File: config.mk
export PLATFORM = asap7
export DESIGN_NAME = galaksija_vram_arbiter_flat
export DESIGN_NICKNAME = d
export VERILOG_FILES = /design/src/rtl/galaksija_vram_arbiter_if.sv /design/src/rtl/galaksija_vram_arbiter.sv /design/src/flat_wrapper.sv
export SDC_FILE = /design/constraint.sdc
export NUM_CORES = 1
export LEC_CHECK = 0
export BUFFER_PORTS_ARGS = -buffer_cell BUFx2_ASAP7_75t_R
export CELL_PAD_IN_SITES_DETAIL_PLACEMENT = 1
export CELL_PAD_IN_SITES_GLOBAL_PLACEMENT = 1
export CORE_ASPECT_RATIO = 1.75
export CORE_MARGIN = 1
export CORE_UTILIZATION = 37
export CORNER = BC
export CTS_CLUSTER_SIZE = 20
export DETAILED_ROUTE_END_ITERATION = 7
export PLACE_DENSITY_LB_ADDON = 0.1
export SLEW_MARGIN = 20
export SYNTH_ARGS = -nofsm -noshare
export SYNTH_HDL_FRONTEND = slang
export SYNTH_SLANG_ARGS = --single-unit
File: constraint.sdc
# times in ps, capacitances in fF
create_clock -name clk -period 400 [get_ports clk]
set_input_delay 120 -clock clk [delete_from_list [all_inputs] [get_ports clk]]
set_output_delay 120 -clock clk [all_outputs]
set_load 5 [all_outputs]
File: src/rtl/galaksija_vram_arbiter_if.sv
// Bundle of requester, CPU and RAM-side signals around the Galaksija video RAM arbiter.
// The slave modport is the arbiter; the master modport is the requesters plus the RAM data return.
interface galaksija_vram_arbiter_if #(
   parameter int unsigned AW = 11,
   parameter int unsigned DW = 8
);
   logic          vid_req;
   logic [AW-1:0] vid_addr;
   logic [DW-1:0] vid_code;
   logic          vid_valid;

   logic          cpu_rd;
   logic          cpu_wr;
   logic [AW-1:0] cpu_addr;
   logic [DW-1:0] cpu_din;
   logic [DW-1:0] cpu_dout;
   logic          wait_n;

   logic          dl_wr;
   logic [AW-1:0] dl_addr;
   logic [DW-1:0] dl_data;
   logic          dl_ack;

   logic [AW-1:0] ram_addr;
   logic [DW-1:0] ram_din;
   logic          ram_we;
   logic [DW-1:0] ram_dout;

   modport slave (
      input  vid_req, vid_addr, cpu_rd, cpu_wr, cpu_addr, cpu_din,
             dl_wr, dl_addr, dl_data, ram_dout,
      output vid_code, vid_valid, cpu_dout, wait_n, dl_ack,
             ram_addr, ram_din, ram_we
   );

   modport master (
      output vid_req, vid_addr, cpu_rd, cpu_wr, cpu_addr, cpu_din,
             dl_wr, dl_addr, dl_data, ram_dout,
      input  vid_code, vid_valid, cpu_dout, wait_n, dl_ack,
             ram_addr, ram_din, ram_we
   );
endinterface

File: src/rtl/galaksija_vram_arbiter.sv
// Single-port arbiter for the Galaksija character RAM: video (fixed latency) > download > CPU,
// with a burst limit so continuous downloads cannot starve a stalled CPU forever.
module galaksija_vram_arbiter #(
   parameter int unsigned AW       = 11,
   parameter int unsigned DW       = 8,
   parameter int unsigned DL_BURST = 4
) (
   input  logic                      clk,
   input  logic                      reset,
   galaksija_vram_arbiter_if.slave   bus
);
   localparam int unsigned SW = $clog2(DL_BURST + 1);

   typedef enum logic [1:0] {C_IDLE, C_PEND, C_DATA, C_HOLD} cpu_state_e;

   cpu_state_e    state_q;
   logic [AW-1:0] cpu_addr_q;
   logic [DW-1:0] cpu_din_q;
   logic          cpu_we_q;
   logic [DW-1:0] cpu_dout_q;
   logic          vid_s1_q;
   logic          vid_valid_q;
   logic [DW-1:0] vid_code_q;
   logic          dl_ack_q;
   logic [SW-1:0] streak_q;
   logic [SW-1:0] streak_d;

   logic cpu_req;
   logic cpu_live;
   logic dl_live;
   logic vid_gnt;
   logic dl_gnt;
   logic cpu_gnt;

   // Grant for the current cycle; everything is held off while reset is high.
   always_comb begin
      cpu_req  = bus.cpu_rd | bus.cpu_wr;
      cpu_live = !reset && (state_q == C_PEND) && cpu_req;
      dl_live  = !reset && bus.dl_wr && !dl_ack_q;
      vid_gnt  = !reset && bus.vid_req;
      dl_gnt   = 1'b0;
      cpu_gnt  = 1'b0;
      if (!vid_gnt) begin
         if (dl_live && cpu_live) begin
            if (streak_q == SW'(DL_BURST)) cpu_gnt = 1'b1;
            else                           dl_gnt  = 1'b1;
         end else begin
            dl_gnt  = dl_live;
            cpu_gnt = cpu_live;
         end
      end
   end

   // Consecutive download wins against a waiting CPU, saturating at the burst limit.
   always_comb begin
      streak_d = streak_q;
      if ((state_q != C_PEND) || !cpu_req || cpu_gnt)
         streak_d = '0;
      else if (dl_gnt && (streak_q != SW'(DL_BURST)))
         streak_d = streak_q + SW'(1);
   end

   // RAM port mux; idle cycles park the address on the video address.
   always_comb begin
      bus.ram_addr = bus.vid_addr;
      bus.ram_din  = '0;
      bus.ram_we   = 1'b0;
      if (dl_gnt) begin
         bus.ram_addr = bus.dl_addr;
         bus.ram_din  = bus.dl_data;
         bus.ram_we   = 1'b1;
      end else if (cpu_gnt) begin
         bus.ram_addr = cpu_addr_q;
         bus.ram_din  = cpu_din_q;
         bus.ram_we   = cpu_we_q;
      end
   end

   always_ff @(posedge clk) begin
      if (reset) begin
         state_q     <= C_IDLE;
         cpu_addr_q  <= '0;
         cpu_din_q   <= '0;
         cpu_we_q    <= 1'b0;
         cpu_dout_q  <= '0;
         vid_s1_q    <= 1'b0;
         vid_valid_q <= 1'b0;
         vid_code_q  <= '0;
         dl_ack_q    <= 1'b0;
         streak_q    <= '0;
      end else begin
         vid_s1_q    <= vid_gnt;
         vid_valid_q <= vid_s1_q;
         if (vid_s1_q) vid_code_q <= bus.ram_dout;
         dl_ack_q    <= dl_gnt;
         streak_q    <= streak_d;

         case (state_q)
            C_IDLE: begin
               if (cpu_req) begin
                  cpu_addr_q <= bus.cpu_addr;
                  cpu_din_q  <= bus.cpu_din;
                  cpu_we_q   <= bus.cpu_wr;
                  state_q    <= C_PEND;
               end
            end
            C_PEND: begin
               // A request withdrawn before its slot is abandoned without touching RAM.
               if (!cpu_req)     state_q <= C_IDLE;
               else if (cpu_gnt) state_q <= C_DATA;
            end
            C_DATA: begin
               if (!cpu_we_q) cpu_dout_q <= bus.ram_dout;
               state_q <= C_HOLD;
            end
            C_HOLD: begin
               if (!cpu_req) state_q <= C_IDLE;
            end
            default: state_q <= C_IDLE;
         endcase
      end
   end

   assign bus.wait_n    = reset | !(cpu_req && (state_q != C_HOLD));
   assign bus.cpu_dout  = cpu_dout_q;
   assign bus.vid_code  = vid_code_q;
   assign bus.vid_valid = vid_valid_q;
   assign bus.dl_ack    = dl_ack_q;

endmodule
File: src/flat_wrapper.sv
// flat-port wrapper written by rule: the top's interface ports become plain ports
module galaksija_vram_arbiter_flat 
#(
   parameter int unsigned AW       = 11,
   parameter int unsigned DW       = 8,
   parameter int unsigned DL_BURST = 4
)
  (clk, reset, bus_vid_req, bus_vid_addr, bus_cpu_rd, bus_cpu_wr, bus_cpu_addr, bus_cpu_din, bus_dl_wr, bus_dl_addr, bus_dl_data, bus_ram_dout, bus_vid_code, bus_vid_valid, bus_cpu_dout, bus_wait_n, bus_dl_ack, bus_ram_addr, bus_ram_din, bus_ram_we);
  galaksija_vram_arbiter_if #(.AW(AW), .DW(DW)) bus_i ();
  input  logic clk;
  input  logic reset;
  input wire logic [$bits(bus_i.vid_req)-1:0] bus_vid_req;
  input wire logic [$bits(bus_i.vid_addr)-1:0] bus_vid_addr;
  input wire logic [$bits(bus_i.cpu_rd)-1:0] bus_cpu_rd;
  input wire logic [$bits(bus_i.cpu_wr)-1:0] bus_cpu_wr;
  input wire logic [$bits(bus_i.cpu_addr)-1:0] bus_cpu_addr;
  input wire logic [$bits(bus_i.cpu_din)-1:0] bus_cpu_din;
  input wire logic [$bits(bus_i.dl_wr)-1:0] bus_dl_wr;
  input wire logic [$bits(bus_i.dl_addr)-1:0] bus_dl_addr;
  input wire logic [$bits(bus_i.dl_data)-1:0] bus_dl_data;
  input wire logic [$bits(bus_i.ram_dout)-1:0] bus_ram_dout;
  output wire logic [$bits(bus_i.vid_code)-1:0] bus_vid_code;
  output wire logic [$bits(bus_i.vid_valid)-1:0] bus_vid_valid;
  output wire logic [$bits(bus_i.cpu_dout)-1:0] bus_cpu_dout;
  output wire logic [$bits(bus_i.wait_n)-1:0] bus_wait_n;
  output wire logic [$bits(bus_i.dl_ack)-1:0] bus_dl_ack;
  output wire logic [$bits(bus_i.ram_addr)-1:0] bus_ram_addr;
  output wire logic [$bits(bus_i.ram_din)-1:0] bus_ram_din;
  output wire logic [$bits(bus_i.ram_we)-1:0] bus_ram_we;
  assign bus_i.vid_req = bus_vid_req;
  assign bus_i.vid_addr = bus_vid_addr;
  assign bus_i.cpu_rd = bus_cpu_rd;
  assign bus_i.cpu_wr = bus_cpu_wr;
  assign bus_i.cpu_addr = bus_cpu_addr;
  assign bus_i.cpu_din = bus_cpu_din;
  assign bus_i.dl_wr = bus_dl_wr;
  assign bus_i.dl_addr = bus_dl_addr;
  assign bus_i.dl_data = bus_dl_data;
  assign bus_i.ram_dout = bus_ram_dout;
  assign bus_vid_code = bus_i.vid_code;
  assign bus_vid_valid = bus_i.vid_valid;
  assign bus_cpu_dout = bus_i.cpu_dout;
  assign bus_wait_n = bus_i.wait_n;
  assign bus_dl_ack = bus_i.dl_ack;
  assign bus_ram_addr = bus_i.ram_addr;
  assign bus_ram_din = bus_i.ram_din;
  assign bus_ram_we = bus_i.ram_we;
  galaksija_vram_arbiter #(.AW(AW), .DW(DW), .DL_BURST(DL_BURST)) u_core (.clk(clk), .reset(reset), .bus(bus_i));
endmodule
==> results of run 1 <==
-- synth_stat cells, drive strengths merged --
cell     n  area share
AND4     1      0.0037
NOR2     6       0.019
OA31     1      0.0070
AOI21    2      0.0075
NAND2   29       0.081
AND3     3      0.0084
AO32     8       0.030
AO21    11       0.031
XOR2     2       0.010
BUF     17       0.047
NAND3    1      0.0051
OR4      1      0.0033
INV     35       0.050
DFFHQN  44        0.41
OR2      1      0.0028
AND2    15       0.042
AO221    2      0.0093
OA21     1      0.0033
OAI21   11       0.041
OA211   35        0.13
OR5      1      0.0037
OA22     9       0.042
OR3      4       0.011
-- metal layers --
metal / GRT usage / up-vias
M6: 0 / 0
M1: - / 1039
M7: 0 / -
M4: 0.0352 / 57
M5: 0.0483 / 0
M3: 0.164 / 131
M2: 0.127 / 1348
-- worst max path at each step --
stage          slack (ps)        from          endpoint  cells after the start
2_1_floorplan          31       reset   bus_ram_addr[0]                      6
3_3_place_gp            5  bus_cpu_rd   bus_ram_addr[9]                      8
3_5_place_dp            4  bus_cpu_rd   bus_ram_addr[9]                      8
4_1_cts                 3  bus_cpu_rd   bus_ram_addr[9]                      8
5_1_grt              -0.6       reset   bus_ram_addr[4]                      8
6_report                4  bus_cpu_rd  bus_ram_addr[10]                      8
-- sequential cells by signal (all words and copies together) (netlist names) --
signal                cells
u_core.cpu_addr_q        11
u_core.bus.cpu_dout       8
u_core.bus.vid_code       8
u_core.cpu_din_q          8
u_core.streak_q           3
u_core.state_q            2
u_core.bus.dl_ack         1
u_core.bus.vid_valid      1
u_core.cpu_we_q           1
u_core.vid_s1_q           1
-- layout make-up --
type                       instances  area [um2]
clock buffer                       8        1.09
timing repair buffer             116        8.92
sequential                        44        12.8
tap                               88        2.57
fill                             618        39.8
inverter                          35        1.55
multi-input combinational        144        15.4
-- cell families after synthesis --
kind of cell | count (synthesis) | synth area share
DFF | 44 | 0.411
buffers and inverters | 52 | 0.0962
xor gates and xnor gates | 2 | 0.0103
and+or+nand+nor | 62 | 0.180
AOI/OAI and AO/OA | 80 | 0.302
-- report_power, final --
part	switching [uW]	total [uW]	internal, uW
sequential	10.8	191	180
clock	54.6	124	69.6
combinational	46.7	96.4	49.7
total	112	411	299
-- stage by stage --
stage / setup slack, ps / instance area [um2] / hold slack, ps
finish: 4.17 / 42.3 / 54.8
global route: -0.590 / 42.3 / 57.1
CTS: 3.37 / 42.0 / 55.2
detailed placement: 3.94 / 40.9 / 55.1
global placement: 4.69 / 40.9 / 54.4
floorplan: 31.1 / 31.2 / 52.3
-- worst reg2reg max path: cells and delay by family, from the launching register on --
family	cells	stage delay [ps]
AND/OR/NAND/NOR	1	29
flip-flops	1	48
AO/OA/AOI/OAI	2	40
buffers and inverters	4	57
-- what timing repair did --
| action | 4_1_cts | 5_1_grt |
|---|---|---|
| resized for setup | 0 | 6 |
| setup buffers | 0 | 2 |
| endpoints found under the setup margin | 0 | 8 |
| hold endpoints to repair | 0 | 0 |
==> out/qor.yml, run 1 <==
clock_tree:
  cts_buffer_depth: 2
  clk_pin_slew_ps: 19
  cts_tree: "built"
  cts-root-buf: "BUFx4"
  insertion_delay_ps: 43
  cts_sinks: 44
  cts-buffers-inserted: 5
  cts_max_level: 2
  cts_hold_buffers: 0
hold_path:
  hp-class: "flop to flop"
  min_to: "u_core.state_q[1]"
  hold_path_depth: 2
  min_from: "u_core.state_q[1]"
die:
  core-area_um2: 82.1
  die_w_um: 8.94
  die_area_um2: 127
  die_y_um: 14.2
  io-pin-count: 102
  rows: 44
  start_util: 0.380
final_layout:
  area_growth_pct: 35.6
  antennaDiodeCount: 0
  layout.nets: 409
  mostFrequentLayoutCells: "BUFx2, DFFHQNx1, OA211x2"
  final_layout_size_suffix_gt1_frac: 0.553
  utilization: 0.516
  stdcell_count: 435
  final_common_cell: "BUFx2"
power_and_ir_drop:
  finalPower_uw: 411
  cellPowerDensity_nw_per_um2: 9710
  irDropWorstVdd_uv: 2340
  power_leakage_uw: 0.0261
drt:
  dr_wl_m4_um: 61
  drt_pass1_iterations: 4
  top_layer: "M5"
  ant_nets: 0
  drc_errors: 0
  viasPerCell: 5.92
  m3_length_um: 378
  wl_um: 759
  vias: 2575
  drtIter0Drc: 35
  avgRoutedWirePerCell_um: 1.74
  m2_length_um: 251
timing:
  hold_viol: 0
  worstMarginPinSlew_ps: 110
  timing.final.crit_period_ps: 396
  rsz0062_at_grt: "yes"
  timing.final.setup_violations: 0
  min_period_over_period: 0.990
  maxSlewViolCount: 0
  clock.fmax_mhz: 2530
  maxSlewHeadroom: 0.658
  tns_ps: 0
  fin_skew_ps: 2.37
yosys:
  yosys_warnings: 1
  synth_seq_cells: 44
  syn_nets: 303
  synth.distinct_cells: 28
  seq_area_frac_synth: 0.411
  syn-cell-area_um2: 31.2
  netlist_instances: 240
  syn_avg_cell_area_um2: 0.130
place:
  globalplace.congestion: 0.536
  dpl.hpwl_um: 606
  port-buffer-count: 101
  dp.cells: 424
flow_run:
  max_cap_violations: 0
global_route:
  grt.total_usage: 0.0767
  grt_overflow_total: 0
  grt_pass1_vias: 2714
  grt_max_degree: 39
  grt_pass1_wl_um: 1210
worst_setup_path:
  r2r_cells: 7
  rr_startpoint: "u_core.state_q[1]"
  rrSetupSlack_ps: 221
  worstSetupEndpointType: "output port"
  cpMostUsedCell: "BUFx2"
  crit_path_max_fanout: 7
  cp_cell_sequence: "BUFx2, NOR2x2, OR5x1, AO21x2, BUFx3, AO221x1, OA21x2, BUFx2"
  path_class: "input port to output port"
  cpLargestDelayFamily: "compound AO/OA/AOI/OAI gates"
  arrival_ps: 276
  worst_ep_required_time_ps: 280
  start_kind: "input port"
  path_buf_inv: 3
  slowest_delay_ps: 33
  worst_r2r_endpoint: "u_core.state_q[1]"
  cpMaxStageDelayCell: "OR5x1"
status:
  outcome: "complete, no violations"
Note: power is estimated with default switching activity, not from simulation.
==> run 2: changes to the inputs <==
- CELL_PAD_IN_SITES_DETAIL_PLACEMENT: 1 -> default
- CELL_PAD_IN_SITES_GLOBAL_PLACEMENT: 1 -> default
- CORE_UTILIZATION: 37 -> 49
- PLACE_DENSITY: default -> 0.81
- PLACE_DENSITY_LB_ADDON: 0.1 -> default
==> out/qor.yml, run 2 (same netlist as run 1, synthesis figures left out) <==
status:
  outcome: "complete, no violations"
worst_setup_path:
  cpMostUsedCell: "BUFx2"
  crit_path_max_fanout: 10
  cp_cell_sequence: "BUFx2, NOR2x2, OR5x1, AO21x2, BUFx6f, AND2x2, OA22x2, BUFx2"
  slowest_delay_ps: 33
  start_kind: "input port"
  worstSetupEndpointType: "output port"
  cpMaxStageDelayCell: "OR5x1"
  path_buf_inv: 3
  arrival_ps: 276
  worst_ep_required_time_ps: 280
  r2r_cells: 5
  path_class: "input port to output port"
  cpLargestDelayFamily: "simple AND/OR/NAND/NOR gates"
  cp_num_cells: 8
timing:
  fin_skew_ps: 3.78
  worstMarginPinSlew_ps: 108
  maxSlewViolCount: 0
  timing.final.setup_violations: 0
  maxSlewHeadroom: 0.663
  clock.fmax_mhz: 2530
  hold_viol: 0
  rsz0062_at_grt: "no"
  min_period_over_period: 0.990
  timing.final.crit_period_ps: 396
  tns_ps: 0
clock_tree:
  insertion_delay_ps: 41
  cts_buffer_depth: 2
  cts_max_level: 2
  cts-root-buf: "BUFx2"
  clk_pin_slew_ps: 29
  cts_sinks: 44
  cts_tree: "built"
  cts-buffers-inserted: 5
global_route:
  grt_overflow_total: 0
  grt.total_usage: 0.0821
  grt_pass1_vias: 2553
  grt_pass1_wl_um: 1080
  grt_max_degree: 39
hold_path:
  hold_path_depth: 2
  hp-class: "flop to flop"
die:
  start_util: 0.508
  die_y_um: 12.6
  core-area_um2: 61.5
  rows: 38
  die_w_um: 8.03
  die_area_um2: 101
  io-pin-count: 102
flow_run:
  max_cap_violations: 0
final_layout:
  antennaDiodeCount: 0
  largest_reg_flops: 11
  area_growth_pct: 34.2
  layout.nets: 412
  nFillCells: 364
  final_layout_size_suffix_gt1_frac: 0.560
  final_common_cell: "BUFx2"
  mostFrequentLayoutCells: "BUFx2, DFFHQNx1, OA211x2"
  max_flop_register: "u_core.cpu_addr_q"
power_and_ir_drop:
  irDropWorstVdd_uv: 2330
  power_leakage_uw: 0.0261
  finalPower_uw: 379
  cellPowerDensity_nw_per_um2: 9040
drt:
  wl_um: 653
  avgRoutedWirePerCell_um: 1.53
  drc_errors: 0
  ant_nets: 0
  viasPerCell: 5.95
  drtIter0Drc: 37
  drt_pass1_iterations: 4
  vias: 2534
place:
  port-buffer-count: 101
  dpl.hpwl_um: 544
  globalplace.congestion: 0.555
run 2: final cells by class:
class | instances | area [um2] | share of cell area
Clock inverter | 1 | 0.0729 | 0.00174
Tap cell | 76 | 2.22 | 0.0529
Timing Repair Buffer | 119 | 9.17 | 0.219
Multi-Input combinational cell | 144 | 15.4 | 0.367
Clock buffer | 7 | 0.671 | 0.0160
Inverter | 35 | 1.56 | 0.0372
Sequential cell | 44 | 12.8 | 0.306
run 2: what timing repair did:
item,CTS,global route
gates resized for setup,0,5
setup buffers,0,1
endpoints found under the hold margin,0,0
setup endpoints to repair,0,14
hold buffers,0,0
run 2: per-layer routing:
metal | GRT usage | vias to the layer above | wire length, um
M7 | 0 | - | 0
M6 | 0 | 0 | 0
M5 | 0.0549 | 0 | 59
M4 | 0.0514 | 55 | 75
M3 | 0.165 | 174 | 316
M2 | 0.134 | 1260 | 201
M1 | - | 1045 | -
run 2: worst min-delay path: cells and delay by family (launching register included):
family | cells | cell delay, ps
AO/OA/AOI/OAI | 1 | 19
flip-flops | 1 | 46
buffers and inverters | 1 | 5
run 2: worst paths after layout:
kind | start | endpoint | slack (ps)
max | bus_cpu_rd | bus_ram_addr[6] | 4
min | u_core.state_q[1] | u_core.state_q[1] | 56
max reg2reg | u_core.state_q[1] | u_core.cpu_din_q[4] | 218
min reg2reg | u_core.state_q[1] | u_core.state_q[1] | 56
run 2: where the power goes:
group          switching, uW  leakage, uW  total (uW)  internal [uW]
combinational           46.3       0.0184        96.3           50.0
clock                   53.7     0.000538        92.2           38.5
sequential              10.8      0.00712         190            179
total                    111       0.0261         379            268
run 2: metrics by stage:
stage,util,cells,setup WS (ps),instance area [um2],hold WS (ps)
3_5_place_dp,0.667,417,4.44,41.0,56.1
4_1_cts,0.679,425,3.95,41.7,57.0
6_report,0.681,426,3.99,41.9,56.2
3_3_place_gp,0.667,417,6.04,41.0,54.8
5_1_grt,0.681,426,0.287,41.9,59.0
2_1_floorplan,-,240,31.1,31.2,52.3
==> run 3: changes to the inputs <==
- SETUP_SLACK_MARGIN: default -> 5.0
==> out/qor.yml, run 3 (same netlist as run 1, synthesis figures left out) <==
status:
  outcome: "complete, no violations"
timing:
  fin_skew_ps: 3.70
  timing.final.crit_period_ps: 391
  maxSlewViolCount: 0
  timing.final.setup_violations: 0
  tns_ps: 0
  clock.fmax_mhz: 2560
  min_period_over_period: 0.978
  maxSlewHeadroom: 0.661
  worstMarginPinSlew_ps: 108
  rsz0062_at_grt: "no"
  hold_viol: 0
  setup_ws_ps: 8.81
power_and_ir_drop:
  irDropWorstVdd_uv: 2340
  power_leakage_uw: 0.0277
  cellPowerDensity_nw_per_um2: 8910
clock_tree:
  cts-root-buf: "BUFx2"
  insertion_delay_ps: 41
  clk_pin_slew_ps: 29
  cts_max_level: 2
  cts_buffer_depth: 2
  cts-buffers-inserted: 5
  cts_tree: "built"
  cts_hold_buffers: 0
  cts_sinks: 44
hold_path:
  hp-class: "flop to flop"
global_route:
  grt.total_usage: 0.0827
  grt_pass1_vias: 2573
  grt_overflow_total: 0
  grt_pass1_wl_um: 1090
  grt_max_degree: 39
final_layout:
  max_flop_register: "u_core.cpu_addr_q"
  antennaDiodeCount: 0
  area_growth_pct: 38.2
  final_common_cell: "BUFx2"
  layout.nets: 419
  largest_reg_flops: 11
  final_layout_size_suffix_gt1_frac: 0.569
  mostFrequentLayoutCells: "BUFx2, DFFHQNx1, OA211x2"
drt:
  dr_wl_m4_um: 72
  avgRoutedWirePerCell_um: 1.55
  viasPerCell: 5.94
  m2_length_um: 212
  wl_um: 669
  vias: 2573
  drtIter0Drc: 23
  drc_errors: 0
  m3_length_um: 325
  ant_nets: 0
  drt_pass1_iterations: 4
  top_layer: "M5"
worst_setup_path:
  cpMaxStageDelayCell: "OR5x1"
  cp_cell_sequence: "BUFx2, NOR2x2, OR5x1, AO21x2, BUFx6f, AND2x2, OA22x2, BUFx6f"
  worst_ep_required_time_ps: 280
  crit_path_max_fanout: 8
  path_class: "input port to output port"
  worstSetupEndpointType: "output port"
  start_kind: "input port"
  path_buf_inv: 3
  cpLargestDelayFamily: "simple AND/OR/NAND/NOR gates"
  cpMostUsedCell: "BUFx6f"
  arrival_ps: 271
  slowest_delay_ps: 33
die:
  die_y_um: 12.6
  die_area_um2: 101
  rows: 38
  io-pin-count: 102
  die_w_um: 8.03
  start_util: 0.508
  core-area_um2: 61.5
flow_run:
  max_cap_violations: 0
place:
  dpl.hpwl_um: 544
  port-buffer-count: 101
  dpl_worst_slack_ps: 4.44
  globalplace.congestion: 0.555
## run 3: worst paths after layout
path | slack, ps | startpoint | end | cells after the start
worst max-delay path | 9 | bus_cpu_wr | bus_ram_addr[8] | 8
worst max register to register | 217 | u_core.state_q[1] | u_core.cpu_din_q[3] | 5
worst min-delay path | 57 | u_core.state_q[1] | u_core.state_q[1] | 2
worst min register to register | 57 | u_core.state_q[1] | u_core.state_q[1] | 2
## run 3: routing by layer
layer	up-vias	global-route usage
M1	1059	-
M2	1302	0.135
M3	157	0.168
M4	55	0.0514
M5	0	0.0549
M6	0	0
M7	-	0
## run 3: final cells by class
cell class,instances,area [um2]
flip-flops and latches,44,12.8
well taps,76,2.22
multi-input cells,144,15.4
clock inverters,1,0.0729
clock buffers,7,0.671
inverters,35,1.56
fillers,346,18.4
repair buffers,126,10.4
## run 3: worst register-to-register path: stages, from the launching register on
cell	delay (ps)
DFFHQNx1	50
INVx1	16
OR3x1	23
BUFx3	35
NAND2x1	30
OA211x2	21
## run 3: timing repair
item | CTS | global route
setup buffers | 2 | 5
setup endpoints to repair | 10 | 19
gates cloned | 1 | 0
pin swaps | 0 | 5
resized for setup | 8 | 27
## run 3: stage by stage
step                power (uW)  cells  hold WS, ps  instance area [um2]   util
floorplan                  262    240         52.3                 31.2      -
global placement           291    417         54.8                 41.0  0.667
detailed placement         292    417         56.1                 41.0  0.667
CTS                        382    428         57.0                 42.1  0.685
global route               396    433         59.0                 43.1  0.702
finish                     384    433         56.7                 43.1  0.702
## run 3: power by group
| group | leakage (uW) | total (uW) | switching [uW] | internal (uW) |
|---|---|---|---|---|
| registers | 0.00712 | 190 | 10.8 | 179 |
| clock network | 0.000538 | 92.1 | 53.6 | 38.5 |
| logic | 0.0201 | 102 | 47.4 | 54.7 |
